## src/rtl/hw2_seq_div.sv

```systemverilog
// hw2_seq_div: multi-cycle unsigned restoring divider, d = q*c + r.
// Recovers the quotient and remainder of a DW-bit dividend by a CW-bit
// divisor, one quotient bit per clock, MSB first.  A zero divisor skips
// the iteration and returns q = all ones, r = low CW bits of d, div_zero = 1.
//
// Ports
//   clk        in   clock, rising edge
//   rst_n      in   asynchronous active-low reset
//   in_valid   in   operand pair valid
//   in_ready   out  ready to accept operands (high only in IDLE)
//   d          in   DW-bit dividend
//   c          in   CW-bit divisor
//   out_valid  out  result valid (high only in DONE)
//   out_ready  in   consumer accepts the result
//   q          out  DW-bit quotient
//   r          out  CW-bit remainder
//   div_zero   out  result came from a zero divisor
//
// state | meaning
// IDLE  | waiting for operands, in_ready = 1
// RUN   | producing one quotient bit per cycle
// DONE  | result presented, held until out_ready

module hw2_seq_div #(
  parameter int DW = 16,
  parameter int CW = 8
) (
  input  logic          clk,
  input  logic          rst_n,
  input  logic          in_valid,
  output logic          in_ready,
  input  logic [DW-1:0] d,
  input  logic [CW-1:0] c,
  output logic          out_valid,
  input  logic          out_ready,
  output logic [DW-1:0] q,
  output logic [CW-1:0] r,
  output logic          div_zero
);

  localparam int CNTW = (DW > 1) ? $clog2(DW) : 1;

  typedef enum logic [1:0] {
    IDLE = 2'd0,
    RUN  = 2'd1,
    DONE = 2'd2
  } state_t;

  state_t          state_q, state_d;
  logic [CNTW-1:0] cnt_q, cnt_d;
  logic [DW-1:0]   dq_q, dq_d;     // dividend bits shift out the top, quotient bits shift in the bottom
  logic [CW-1:0]   pr_q, pr_d;     // stored remainder is always < c, so CW bits suffice
  logic [CW-1:0]   c_q, c_d;
  logic [DW-1:0]   q_q, q_d;
  logic [CW-1:0]   r_q, r_d;
  logic            dz_q, dz_d;

  logic [CW:0]     pr_sh;
  logic            ge;
  logic [CW-1:0]   pr_sub;
  logic [CW-1:0]   pr_nxt;
  logic [DW-1:0]   dq_nxt;

  // One restoring step.  The subtraction only needs CW bits: when ge holds
  // the true difference is below c and therefore fits.
  always_comb begin
    pr_sh  = {pr_q, dq_q[DW-1]};
    ge     = (pr_sh >= {1'b0, c_q});
    pr_sub = pr_sh[CW-1:0] - c_q;
    pr_nxt = ge ? pr_sub : pr_sh[CW-1:0];
    dq_nxt = {dq_q[DW-2:0], ge};
  end

  always_comb begin
    state_d = state_q;
    cnt_d   = cnt_q;
    dq_d    = dq_q;
    pr_d    = pr_q;
    c_d     = c_q;
    q_d     = q_q;
    r_d     = r_q;
    dz_d    = dz_q;
    unique case (state_q)
      IDLE: begin
        if (in_valid) begin
          dq_d  = d;
          c_d   = c;
          pr_d  = '0;
          cnt_d = CNTW'(DW - 1);
          if (c == '0) begin
            q_d     = '1;
            r_d     = d[CW-1:0];
            dz_d    = 1'b1;
            state_d = DONE;
          end else begin
            state_d = RUN;
          end
        end
      end
      RUN: begin
        dq_d  = dq_nxt;
        pr_d  = pr_nxt;
        cnt_d = cnt_q - CNTW'(1);
        if (cnt_q == '0) begin
          q_d     = dq_nxt;
          r_d     = pr_nxt;
          dz_d    = 1'b0;
          cnt_d   = '0;
          state_d = DONE;
        end
      end
      DONE: begin
        if (out_ready) state_d = IDLE;
      end
      default: state_d = IDLE;
    endcase
  end

  always_ff @(posedge clk or negedge rst_n) begin
    if (!rst_n) begin
      state_q <= IDLE;
      cnt_q   <= '0;
      dq_q    <= '0;
      pr_q    <= '0;
      c_q     <= '0;
      q_q     <= '0;
      r_q     <= '0;
      dz_q    <= 1'b0;
    end else begin
      state_q <= state_d;
      cnt_q   <= cnt_d;
      dq_q    <= dq_d;
      pr_q    <= pr_d;
      c_q     <= c_d;
      q_q     <= q_d;
      r_q     <= r_d;
      dz_q    <= dz_d;
    end
  end

  assign in_ready  = (state_q == IDLE);
  assign out_valid = (state_q == DONE);
  assign q         = q_q;
  assign r         = r_q;
  assign div_zero  = dz_q;

endmodule

```

## config.mk

```make
export PLATFORM = ihp-sg13g2
export DESIGN_NAME = hw2_seq_div
export DESIGN_NICKNAME = d
export VERILOG_FILES = /design/src/rtl/hw2_seq_div.sv
export SDC_FILE = /design/constraint.sdc
export NUM_CORES = 1
export LEC_CHECK = 0
export BUFFER_PORTS_ARGS = -buffer_cell sg13g2_buf_4
export CORE_MARGIN = 20
export CORE_UTILIZATION = 45
export CTS_CLUSTER_DIAMETER = 30
export CTS_CLUSTER_SIZE = 8
export DETAILED_ROUTE_END_ITERATION = 7
export PLACE_DENSITY = 0.68
export SKIP_CTS_REPAIR_TIMING = 1
export SYNTH_ARGS = -nofsm -noshare
export SYNTH_HDL_FRONTEND = slang
export SYNTH_SLANG_ARGS = --single-unit
```

## constraint.sdc

```tcl
create_clock -name clk -period 3.41 [get_ports clk]
set_clock_uncertainty 0.1 [all_clocks]
set_input_delay 0.5115 -clock clk [delete_from_list [all_inputs] [get_ports clk]]
set_output_delay 0.5115 -clock clk [all_outputs]
set_load 0.05 [all_outputs]
```

After elaboration in Yosys (flattened, before gate mapping)
Cells that the tools add are included.
W data, S select, Z words.
- register bits after elaboration: 63
- latch bits: 0
- RAM bits: 0
- bits in read-only memories: 0
- input bits: 28
- output and inout bits: 27
- word-level logic and storage cells: 50
- memories kept: 0
- add/sub/neg operators: 2
- $mul: 0
- div/mod/pow operators: 0
- magnitude comparators: 1
- eq/ne operators: 6
- shifts and indexed selects: 0
- multiplexer cells: 25
- bitwise logic cells: 0
- reduce and logical (&&, ||, !) cells: 8
- operators with widths (cell ; count):
    $mux W16 ; 4
    $pmux W16 S2 ; 2
    $mux W8 ; 5
    $pmux W8 S2 ; 2
    $ge A9 B8 Y1 ; 1
    $logic_not A8 Y1 ; 1
    $mux W2 ; 4
    $mux W4 ; 2
    $pmux W4 S2 ; 1
    $sub A8 B8 Y8 ; 1
    $pmux W2 S3 ; 1
    $logic_not A4 Y1 ; 1
    $ne A2 B1 Y1 const B ; 2
    $ne A2 B2 Y1 const B ; 2
    $reduce_and A2 Y1 ; 2
    $reduce_and A4 Y1 ; 1
    $sub A4 B1 Y4 const B ; 1
    $mux W1 ; 3
    $reduce_and A3 Y1 ; 1
    $eq A2 B1 Y1 const B ; 1
    $eq A2 B2 Y1 const B ; 1
    $logic_not A2 Y1 ; 1
    $pmux W1 S2 ; 1
    $reduce_bool A2 Y1 ; 1

Depth between registers and ports, before layout
Gate-level depths: netlist of run 1.
- word-level depth: 4
- depth in mapped cells: 10
- mapped depth without buffers: 7

Worst setup path before layout of run 1
No wires, ideal clock.
- kind: input-to-reg
- start: input port c[2]
- end: register r_q[4], in the netlist r[4]
- library setup time: 0.121 ns
- arrival time: 1.509 ns
- required time: 3.189 ns
- setup slack: 1.680 ns
- stages: 9
- path buffers: 2
- path through: nor4_1 -> nand3_1 -> a21o_1 -> buf_1 -> nor2_1 -> buf_1 -> nand2_1 -> a21o_1 -> nand4_1
- cells in the longest elaborated chain, start to end: 3
- RTL lines (item ; line ; text):
    from (decl) ; 33 ; input logic [CW-1:0] c,
    $logic_not A8 Y1 ; 90 ; if (c == '0) begin
    $ne A2 B1 Y1 (no line) ; - ;
    $reduce_and A4 Y1 (no line) ; - ;
    to (signal assigned) ; 136 ; r_q <= r_d;
    to (decl) ; 55 ; logic [CW-1:0] r_q, r_d;
Every way passes these cells.
A chain may end at the register's enable or synchronous reset.

Final worst setup path of run 1
- start: register pr_q[3]
- end: register r_q[3], in the netlist r[3]
- cells in the longest elaborated chain, start to end: 4
- RTL lines (item ; line ; text):
    from (decl) ; 52 ; logic [CW-1:0] pr_q, pr_d;
    from (signal assigned) ; 133 ; pr_q <= pr_d;
    $ge A9 B8 Y1 ; 68 ; ge = (pr_sh >= {1'b0, c_q});
    $mux W8 ; 70 ; pr_nxt = ge ? pr_sub : pr_sh[CW-1:0];
    $mux W8 ; 104 ; if (cnt_q == '0) begin
    $pmux W8 S2 ; 83 ; unique case (state_q)
Every way passes these cells. The select of a mux whose other input is x is not followed.

==> reports/results.ini, run 1 <==
[run_status]
run_status=finished with violations
violations=fanout limit

[floorplan]
taps=0
die_h_microns=159
row_count=30
die_width_microns=159
fp.coreArea_sq_um=13400
dieArea_sq_um=25300
top_level_ports=55
initial_core_util=0.473

[min_path]
min_from=q[0]$_DFFE_PN0P_
hold_end=q[0]$_DFFE_PN0P_
hold_class=flip-flop to flip-flop
whs_path_depth=2

[cts]
cts_buffers=17
clk_pin_slew_ns=0.03
root_buffer=buf_4
tritoncts=built
clk-insertion-delay-late_ns=0.34
clock_sinks=63
cts_max_level=4
cts.path.max_buffers=2

[worst_setup_path]
crit_fanout=8
cp-end-kind=flip-flop
crit_arrival_ns=2.15
required_ns=3.52
timing.rr.start=pr_q[3]$_DFFE_PN0P_
r2r_slack_ns=1.37
ff2ff_path_depth=9
critPathLaunchType=flip-flop
r2r-end=r[3]$_DFFE_PN0P_
critical_path_class=flip-flop to flip-flop

[timing]
setup-tns-final_ns=0
finalHoldViolCount=0
slew_violations=0
worst_pin_slew_ns=0.381
drv_fanout=1
fmax_mhz=490
min_period_ns=2.04
rsz0062_at_grt=no
max_slew_margin=0.848
setup_viol=0
period_share=0.598

[drt]
via_count=3232
ant_nets=0
drt-wirelength-per-cell_microns=25.1
first_pass_iters=4
routed_wl_microns=12800
drt_iter0_drc=228
avgViaCountPerCell=6.36
drc_errors=0

[finish]
fin_area_sq_um=7640
final_common_cell=o21ai_1
n_antenna_cell=0
fillCellCount=728
final_cell_mix=o21ai_1, dfrbpq_1, nand2_1
area_growth_pct=20.0
drive_gt1_frac=0.157
fin_nets=537

[logic_synthesis]
syn_area_sq_um=6360
synth-seq-cells=63
synth_nets=447
yosysTopAreaCell=dfrbpq_1
synth_top_area_share=0.485
syn_inst=419
yosys-top-cells-area=dfrbpq_1, o21ai_1, nand2_1, a21oi_1, a21o_1
synth-seq-area-share=0.485
synth.distinct_cells=33
synth_warnings=1
avgSynthCellArea_sq_um=15.2

[power]
switchingPower_mw=1.31
p_leak_nw=413
switching_share=0.352
power.density_nw_per_um2=488
p_comb_frac=0.400
p_seq_frac=0.449
ir_worst_vdd_v=0.00761
clkPwrFrac=0.151
p_int_mw=2.41

[placed_design]
hpwl_microns=10100
place_congestion=0.513
dpl_cell_area_sq_um=7240
port_buffers=54

[global_route]
grt_usage=0.0710
grt_pass1_wl_microns=20700
grt_pass1_vias=3214
antenna_found_initial=0
grt_max_degree=17
overflow=0

[flow_run]
maxCapViolCount=0

==> critical path: stages, from the launching register on <==
cell	delay, ns
dfrbpq_1	0.28
nor2b_2	0.22
and3_1	0.15
or3_1	0.11
a221oi_1	0.07
nor4_2	0.37
buf_1	0.23
buf_1	0.16
a21o_1	0.13
nand4_1	0.08
==> per-layer routing <==
layer,up-vias,routed length [microns],global-route usage
Metal1,1669,-,-
Metal2,1475,6850,0.185
Metal3,88,5430,0.107
Metal4,0,472,0.00143
Metal5,-,0,0
==> cells by family after synthesis <==
logic type      share of synthesized area
simple gates                        0.247
buf+inv                            0.0582
mux                                0.0288
flops                               0.485
xor+xnor                          0.00912
compound gates                      0.172
==> flip-flops by register name (all words and copies together), names as in the netlist <==
signal and cells:
dq_q 16, q 16, div_zero 1, c_q 8
state_q 2, cnt_q 4, r 8, pr_q 8
==> worst max-delay path by stage <==
stage / from / endpoint / cells after the start
3_5_place_dp: c[2] / q[13]$_DFFE_PN0P_ / 9
2_1_floorplan: c[2] / r[4]$_DFFE_PN0P_ / 9
4_1_cts: pr_q[3]$_DFFE_PN0P_ / r[2]$_DFFE_PN0P_ / 9
5_1_grt: pr_q[3]$_DFFE_PN0P_ / r[3]$_DFFE_PN0P_ / 9
6_report: pr_q[3]$_DFFE_PN0P_ / r[3]$_DFFE_PN0P_ / 9
3_3_place_gp: c[6] / q[11]$_DFFE_PN0P_ / 9
==> cell type report <==
cell class	count	area (sq um)	area share
inverter	30	163	0.0214
multi-input combinational	302	2910	0.381
timing repair buffer	95	1080	0.142
clock buffer	17	392	0.0513
sequential	63	3090	0.404
clock inverter	1	5.44	0.000713
==> synth_stat cells, drive strengths merged <==
cell and instances:
o21ai 64, nand3 15, nand2b 12, and2 10, nor4 8, xor2 1
nor2 24, a221oi 3, inv 30, nor3 8, a21o 15, nor2b 13
and3 4, or4 2, buf 24, and4 2, dfrbpq 63, or3 2
nand4 16, a21oi 25, or2 1, a22oi 4, xnor2 3, nand2 60
mux2 10
==> stage by stage <==
stage                     setup WS, ns  utilization  power [mW]  hold WS [ns]  instances
after CTS                         1.41        0.568        3.73         0.194        508
after detailed placement          1.17        0.538        3.16         0.187        490
after floorplan                   1.68            -        2.74         0.173        419
final                             1.37        0.568        3.72         0.191        508
after global routing              1.23        0.568        3.94         0.203        508
after global placement            1.23        0.538        3.14         0.179        490
==> power by group through the flow <==
stage | Sequential, mW | Clock (mW) | Combinational, mW
floorplan | 1.83 | 0 | 0.915
global placement | 1.68 | 0 | 1.46
detailed placement | 1.68 | 0 | 1.48
CTS | 1.67 | 0.566 | 1.49
global route | 1.71 | 0.597 | 1.64
finish | 1.67 | 0.561 | 1.49
No activity file was read; power rests on OpenSTA's default activity.
==> run 2: changes to the inputs <==
- ABC_AREA: unset -> 1
- PLACE_DENSITY: 0.68 -> 0.69
- clock period: 3.41 -> 2.14 ns (I/O delays scaled with it)
==> reports/results.ini, run 2 <==
[drt]
avgViaCountPerCell=5.74
drc_errors=0
routed_wl_microns=10400
first_pass_iters=4
ant_nets=0
via_count=2496
drt_iter0_drc=141
drt-wirelength-per-cell_microns=23.9

[worst_setup_path]
critPathLaunchType=flip-flop
ff2ff_path_depth=17
crit_arrival_ns=1.89
crit_fanout=8
crit_chain=inv_2, nor2_2, o21ai_1, nand2_1, nand2_2, nand2_2, nand2_2, nand2_2, nand2_2, nand2_2, nand3_1, nand3_1, nand2_2, nor2_2, nand2_1, nand3_1, nor2b_1
r2r_slack_ns=0.35
cpMaxStageDelayCell=dfrbpq_1
cp-end-kind=flip-flop
max_stage_delay_ns=0.21
required_ns=2.25
crit_start=c_q[0]$_DFFE_PN0P_
critical_path_class=flip-flop to flip-flop
critPathMostFrequentCell=nand2_2
timing.rr.start=c_q[0]$_DFFE_PN0P_
endpoint=r[2]$_DFFE_PN0P_
r2r-end=r[2]$_DFFE_PN0P_

[floorplan]
dieArea_sq_um=22900
die_h_microns=151
fp.coreArea_sq_um=11700
die_width_microns=151
initial_core_util=0.475
taps=0
row_count=28
top_level_ports=55

[min_path]
hold_class=primary input to flip-flop

[power]
ir_worst_vdd_v=0.00865
power.density_nw_per_um2=767
p_leak_nw=347

[finish]
n_antenna_cell=0
area_growth_pct=23.1
fin_nets=464
final_common_cell=dfrbpq_1
drive_gt1_frac=0.200
final_cell_mix=dfrbpq_1, buf_4, nand2_1

[timing]
max_slew_margin=0.886
slew_violations=0
hold_ws_ns=0.0747
min_period_ns=1.79
rsz0062_at_grt=no
final.setup.worst_slack_ns=0.352
period_share=0.836
drv_fanout=1
setup_viol=0
worst_pin_slew_ns=0.285
finalHoldViolCount=0
setup-tns-final_ns=0
fmax_mhz=559

[global_route]
grt_max_degree=17
overflow=0
grt_pass1_wl_microns=16600
grt_usage=0.0643
antenna_found_initial=0
grt_pass1_vias=2608

[logic_synthesis]
avgSynthCellArea_sq_um=16.1
synth.distinct_cells=24
synth_nets=374
synthTopCellsByCount=dfrbpq_1, nand2_1, nor2_1
synth-seq-area-share=0.553
synth-seq-cells=63
synth.most_common_cell=dfrbpq_1
synth_warnings=1
synth_top_flop_cell=dfrbpq_1
synth_top_area_share=0.553
syn_inst=346
yosysTopAreaCell=dfrbpq_1
syn_area_sq_um=5580
yosys-top-cells-area=dfrbpq_1, nand2_1, a21oi_1, nor2_1, o21ai_1

[cts]
clk_pin_slew_ns=0.03
cts.path.max_buffers=2
clk-insertion-delay-late_ns=0.33
cts_buffers=17
clock_sinks=63
root_buffer=buf_4
tritoncts=built
cts_max_level=4

[flow_run]
maxCapViolCount=0

[placed_design]
place_congestion=0.507
port_buffers=54
dp_slack_ns=0.384
hpwl_microns=8330

[run_status]
run_status=finished with violations
violations=fanout limit

run 2: cell count changes in the layout (fill, tap and decap cells not counted), moves of 10 or more:
cell,before,now
and2_1,10,0
a21oi_1,24,36
o21ai_1,64,20
nand4_1,16,1
buf_1,41,30
nor2_1,24,40
run 2: worst min path at each step:
stage | from | cells after the start | endpoint | slack, ns
detailed placement | c_q[1]$_DFFE_PN0P_ | 2 | c_q[1]$_DFFE_PN0P_ | 0.19
floorplan | c_q[1]$_DFFE_PN0P_ | 2 | c_q[1]$_DFFE_PN0P_ | 0.17
global placement | c_q[1]$_DFFE_PN0P_ | 2 | c_q[1]$_DFFE_PN0P_ | 0.19
CTS | c[1] | 3 | c_q[1]$_DFFE_PN0P_ | 0.06
global route | c[4] | 2 | c_q[4]$_DFFE_PN0P_ | 0.05
finish | c[1] | 3 | c_q[1]$_DFFE_PN0P_ | 0.07
run 2: per-stage QoR:
stage	total power, mW	cells	cell area [sq um]	util
CTS	5.31	435	6870	0.585
detailed placement	4.41	417	6470	0.551
floorplan	3.79	346	5580	-
global placement	4.38	417	6470	0.551
global route	5.55	435	6870	0.585
finish	5.26	435	6870	0.585
run 2: layout make-up:
| type | instances | area, sq um |
|---|---|---|
| fill | 639 | 4870 |
| sequential | 63 | 3090 |
| inverter | 34 | 192 |
| timing repair buffer | 84 | 1000 |
| clock inverter | 1 | 5.44 |
| multi-input combinational | 236 | 2190 |
| clock buffer | 17 | 392 |
run 2: cell families after synthesis:
kind of cell / Yosys count / synth area share
simple gates: 146 / 0.212
compound gates: 70 / 0.122
flops: 63 / 0.553
buf+inv: 47 / 0.0543
xor+xnor: 11 / 0.0286
mux: 9 / 0.0293
run 2: routing by layer:
| layer | wire length [microns] | global-route usage | vias to the layer above | part of all wire |
|---|---|---|---|---|
| Metal1 | - | - | 1352 | - |
| Metal2 | 5730 | 0.167 | 1106 | 0.55 |
| Metal3 | 4440 | 0.0988 | 36 | 0.43 |
| Metal4 | 198 | 0 | 2 | 0.019 |
| Metal5 | 14 | 0 | - | 0.0013 |
run 2: critical path: cells and delay by family, from the launching register on:
family	cells	cell delay, ns
simple gates	15	1.19
compound gates	1	0.11
flops	1	0.21
buf+inv	1	0.04
run 2: power breakdown:
part | switching (mW) | internal, mW
logic | 1.16 | 0.757
clock network | 0.318 | 0.563
registers | 0.184 | 2.28
total | 1.66 | 3.60
==> run 3: changes to the inputs <==
- ABC_AREA: 1 -> 0
- PLACE_DENSITY: 0.69 -> 0.68
- clock period: 2.14 -> 1.68 ns (I/O delays scaled with it)
==> reports/results.ini, run 3 (synthesized netlist as in run 1, its figures left out) <==
[drt]
via_count=3301
ant_nets=0
drt_iter0_drc=148
drc_errors=0
first_pass_iters=4
drt-wirelength-per-cell_microns=24.9
avgViaCountPerCell=6.03
routed_wl_microns=13600

[cts]
cts_buffers=17
cts_max_level=4
clk-insertion-delay-late_ns=0.33
root_buffer=buf_4
clk_pin_slew_ns=0.03
cts.path.max_buffers=2
tritoncts=built
clock_sinks=63

[finish]
drive_gt1_frac=0.181
n_antenna_cell=0
instances_no_fill=547
final_common_cell=o21ai_1
fin_util=0.600
area_growth_pct=26.7
final_cell_mix=o21ai_1, dfrbpq_1, nand2_1
fin_nets=576

[timing]
finalHoldViolCount=0
period_share=0.929
fmax_mhz=641
max_slew_margin=0.830
worst_pin_slew_ns=0.428
hold_ws_ns=0.0297
min_period_ns=1.56
setup_viol=0
slew_violations=0
rsz0062_at_grt=no
drv_fanout=1

[worst_setup_path]
crit_arrival_ns=1.65
crit_fanout=6
critical_path_class=flip-flop to flip-flop
required_ns=1.77
cp-end-kind=flip-flop
critPathLaunchType=flip-flop

[global_route]
overflow=0
antenna_found_initial=0
grt_usage=0.0748
grt_pass1_vias=3401
grt_max_degree=17
grt_pass1_wl_microns=21600

[power]
p_leak_nw=390
ir_worst_vdd_v=0.0135
finalPower_mw=7.87
power.density_nw_per_um2=976

[placed_design]
port_buffers=54
place_congestion=0.515
hpwl_microns=10800
placedCellCount=520

[floorplan]
taps=0
fp.coreArea_sq_um=13400
die_width_microns=159
row_count=30
dieArea_sq_um=25300
top_level_ports=55
die_h_microns=159
initial_core_util=0.473

[run_status]
violations=fanout limit
run_status=finished with violations

[min_path]
hold_class=primary input to flip-flop

[flow_run]
maxCapViolCount=0

==> run 3: stage by stage <==
step / worst slack [ns] / area (sq um) / TNS, ns
after global placement: -0.0337 / 7510 / -0.0337
after CTS: 0.0142 / 7910 / 0
after detailed placement: -0.0269 / 7510 / -0.0269
final: 0.119 / 8060 / 0
after global routing: 0.0204 / 8060 / 0
after floorplan: 0.0970 / 6360 / 0
==> run 3: where the power goes <==
part	switching, mW	total, mW	internal, mW
Combinational	2.00	3.39	1.39
Sequential	0.338	3.34	3.00
Clock	0.417	1.14	0.717
Total	2.76	7.87	5.11
==> run 3: routing by layer <==
metal   wire length, microns  global-route usage
Metal5                     0                   0
Metal4                   451             0.00268
Metal3                  5840               0.116
Metal2                  7310               0.189
==> run 3: worst max-delay path: stages, from the launching register on <==
cell	delay, ns
dfrbpq_1	0.19
nand2b_1	0.12
a221oi_1	0.15
or3_1	0.15
a221oi_1	0.07
nor4_2	0.15
buf_2	0.14
buf_1	0.12
a21oi_1	0.08
nor4_1	0.15
==> run 3: worst paths after layout <==
path / from / endpoint / slack (ns) / cells after the start
min: d[8] / dq_q[8]$_DFFE_PN0P_ / 0.03 / 3
min reg2reg: div_zero$_DFFE_PN0P_ / div_zero$_DFFE_PN0P_ / 0.19 / 2
max reg2reg: c_q[4]$_DFFE_PN0P_ / r[0]$_DFFE_PN0P_ / 0.12 / 9
min in group asynchronous: rst_n / q[4]$_DFFE_PN0P_ / 0.39 / 2
max: c_q[4]$_DFFE_PN0P_ / r[0]$_DFFE_PN0P_ / 0.12 / 9
max in group asynchronous: rst_n / c_q[2]$_DFFE_PN0P_ / 0.58 / 4
==> run 3: layout make-up <==
type,count,area [sq um]
clock inverter,1,5.44
timing repair buffer,134,1500
inverter,30,163
fill,723,5380
sequential,63,3090
multi-input combinational,302,2920
clock buffer,17,392
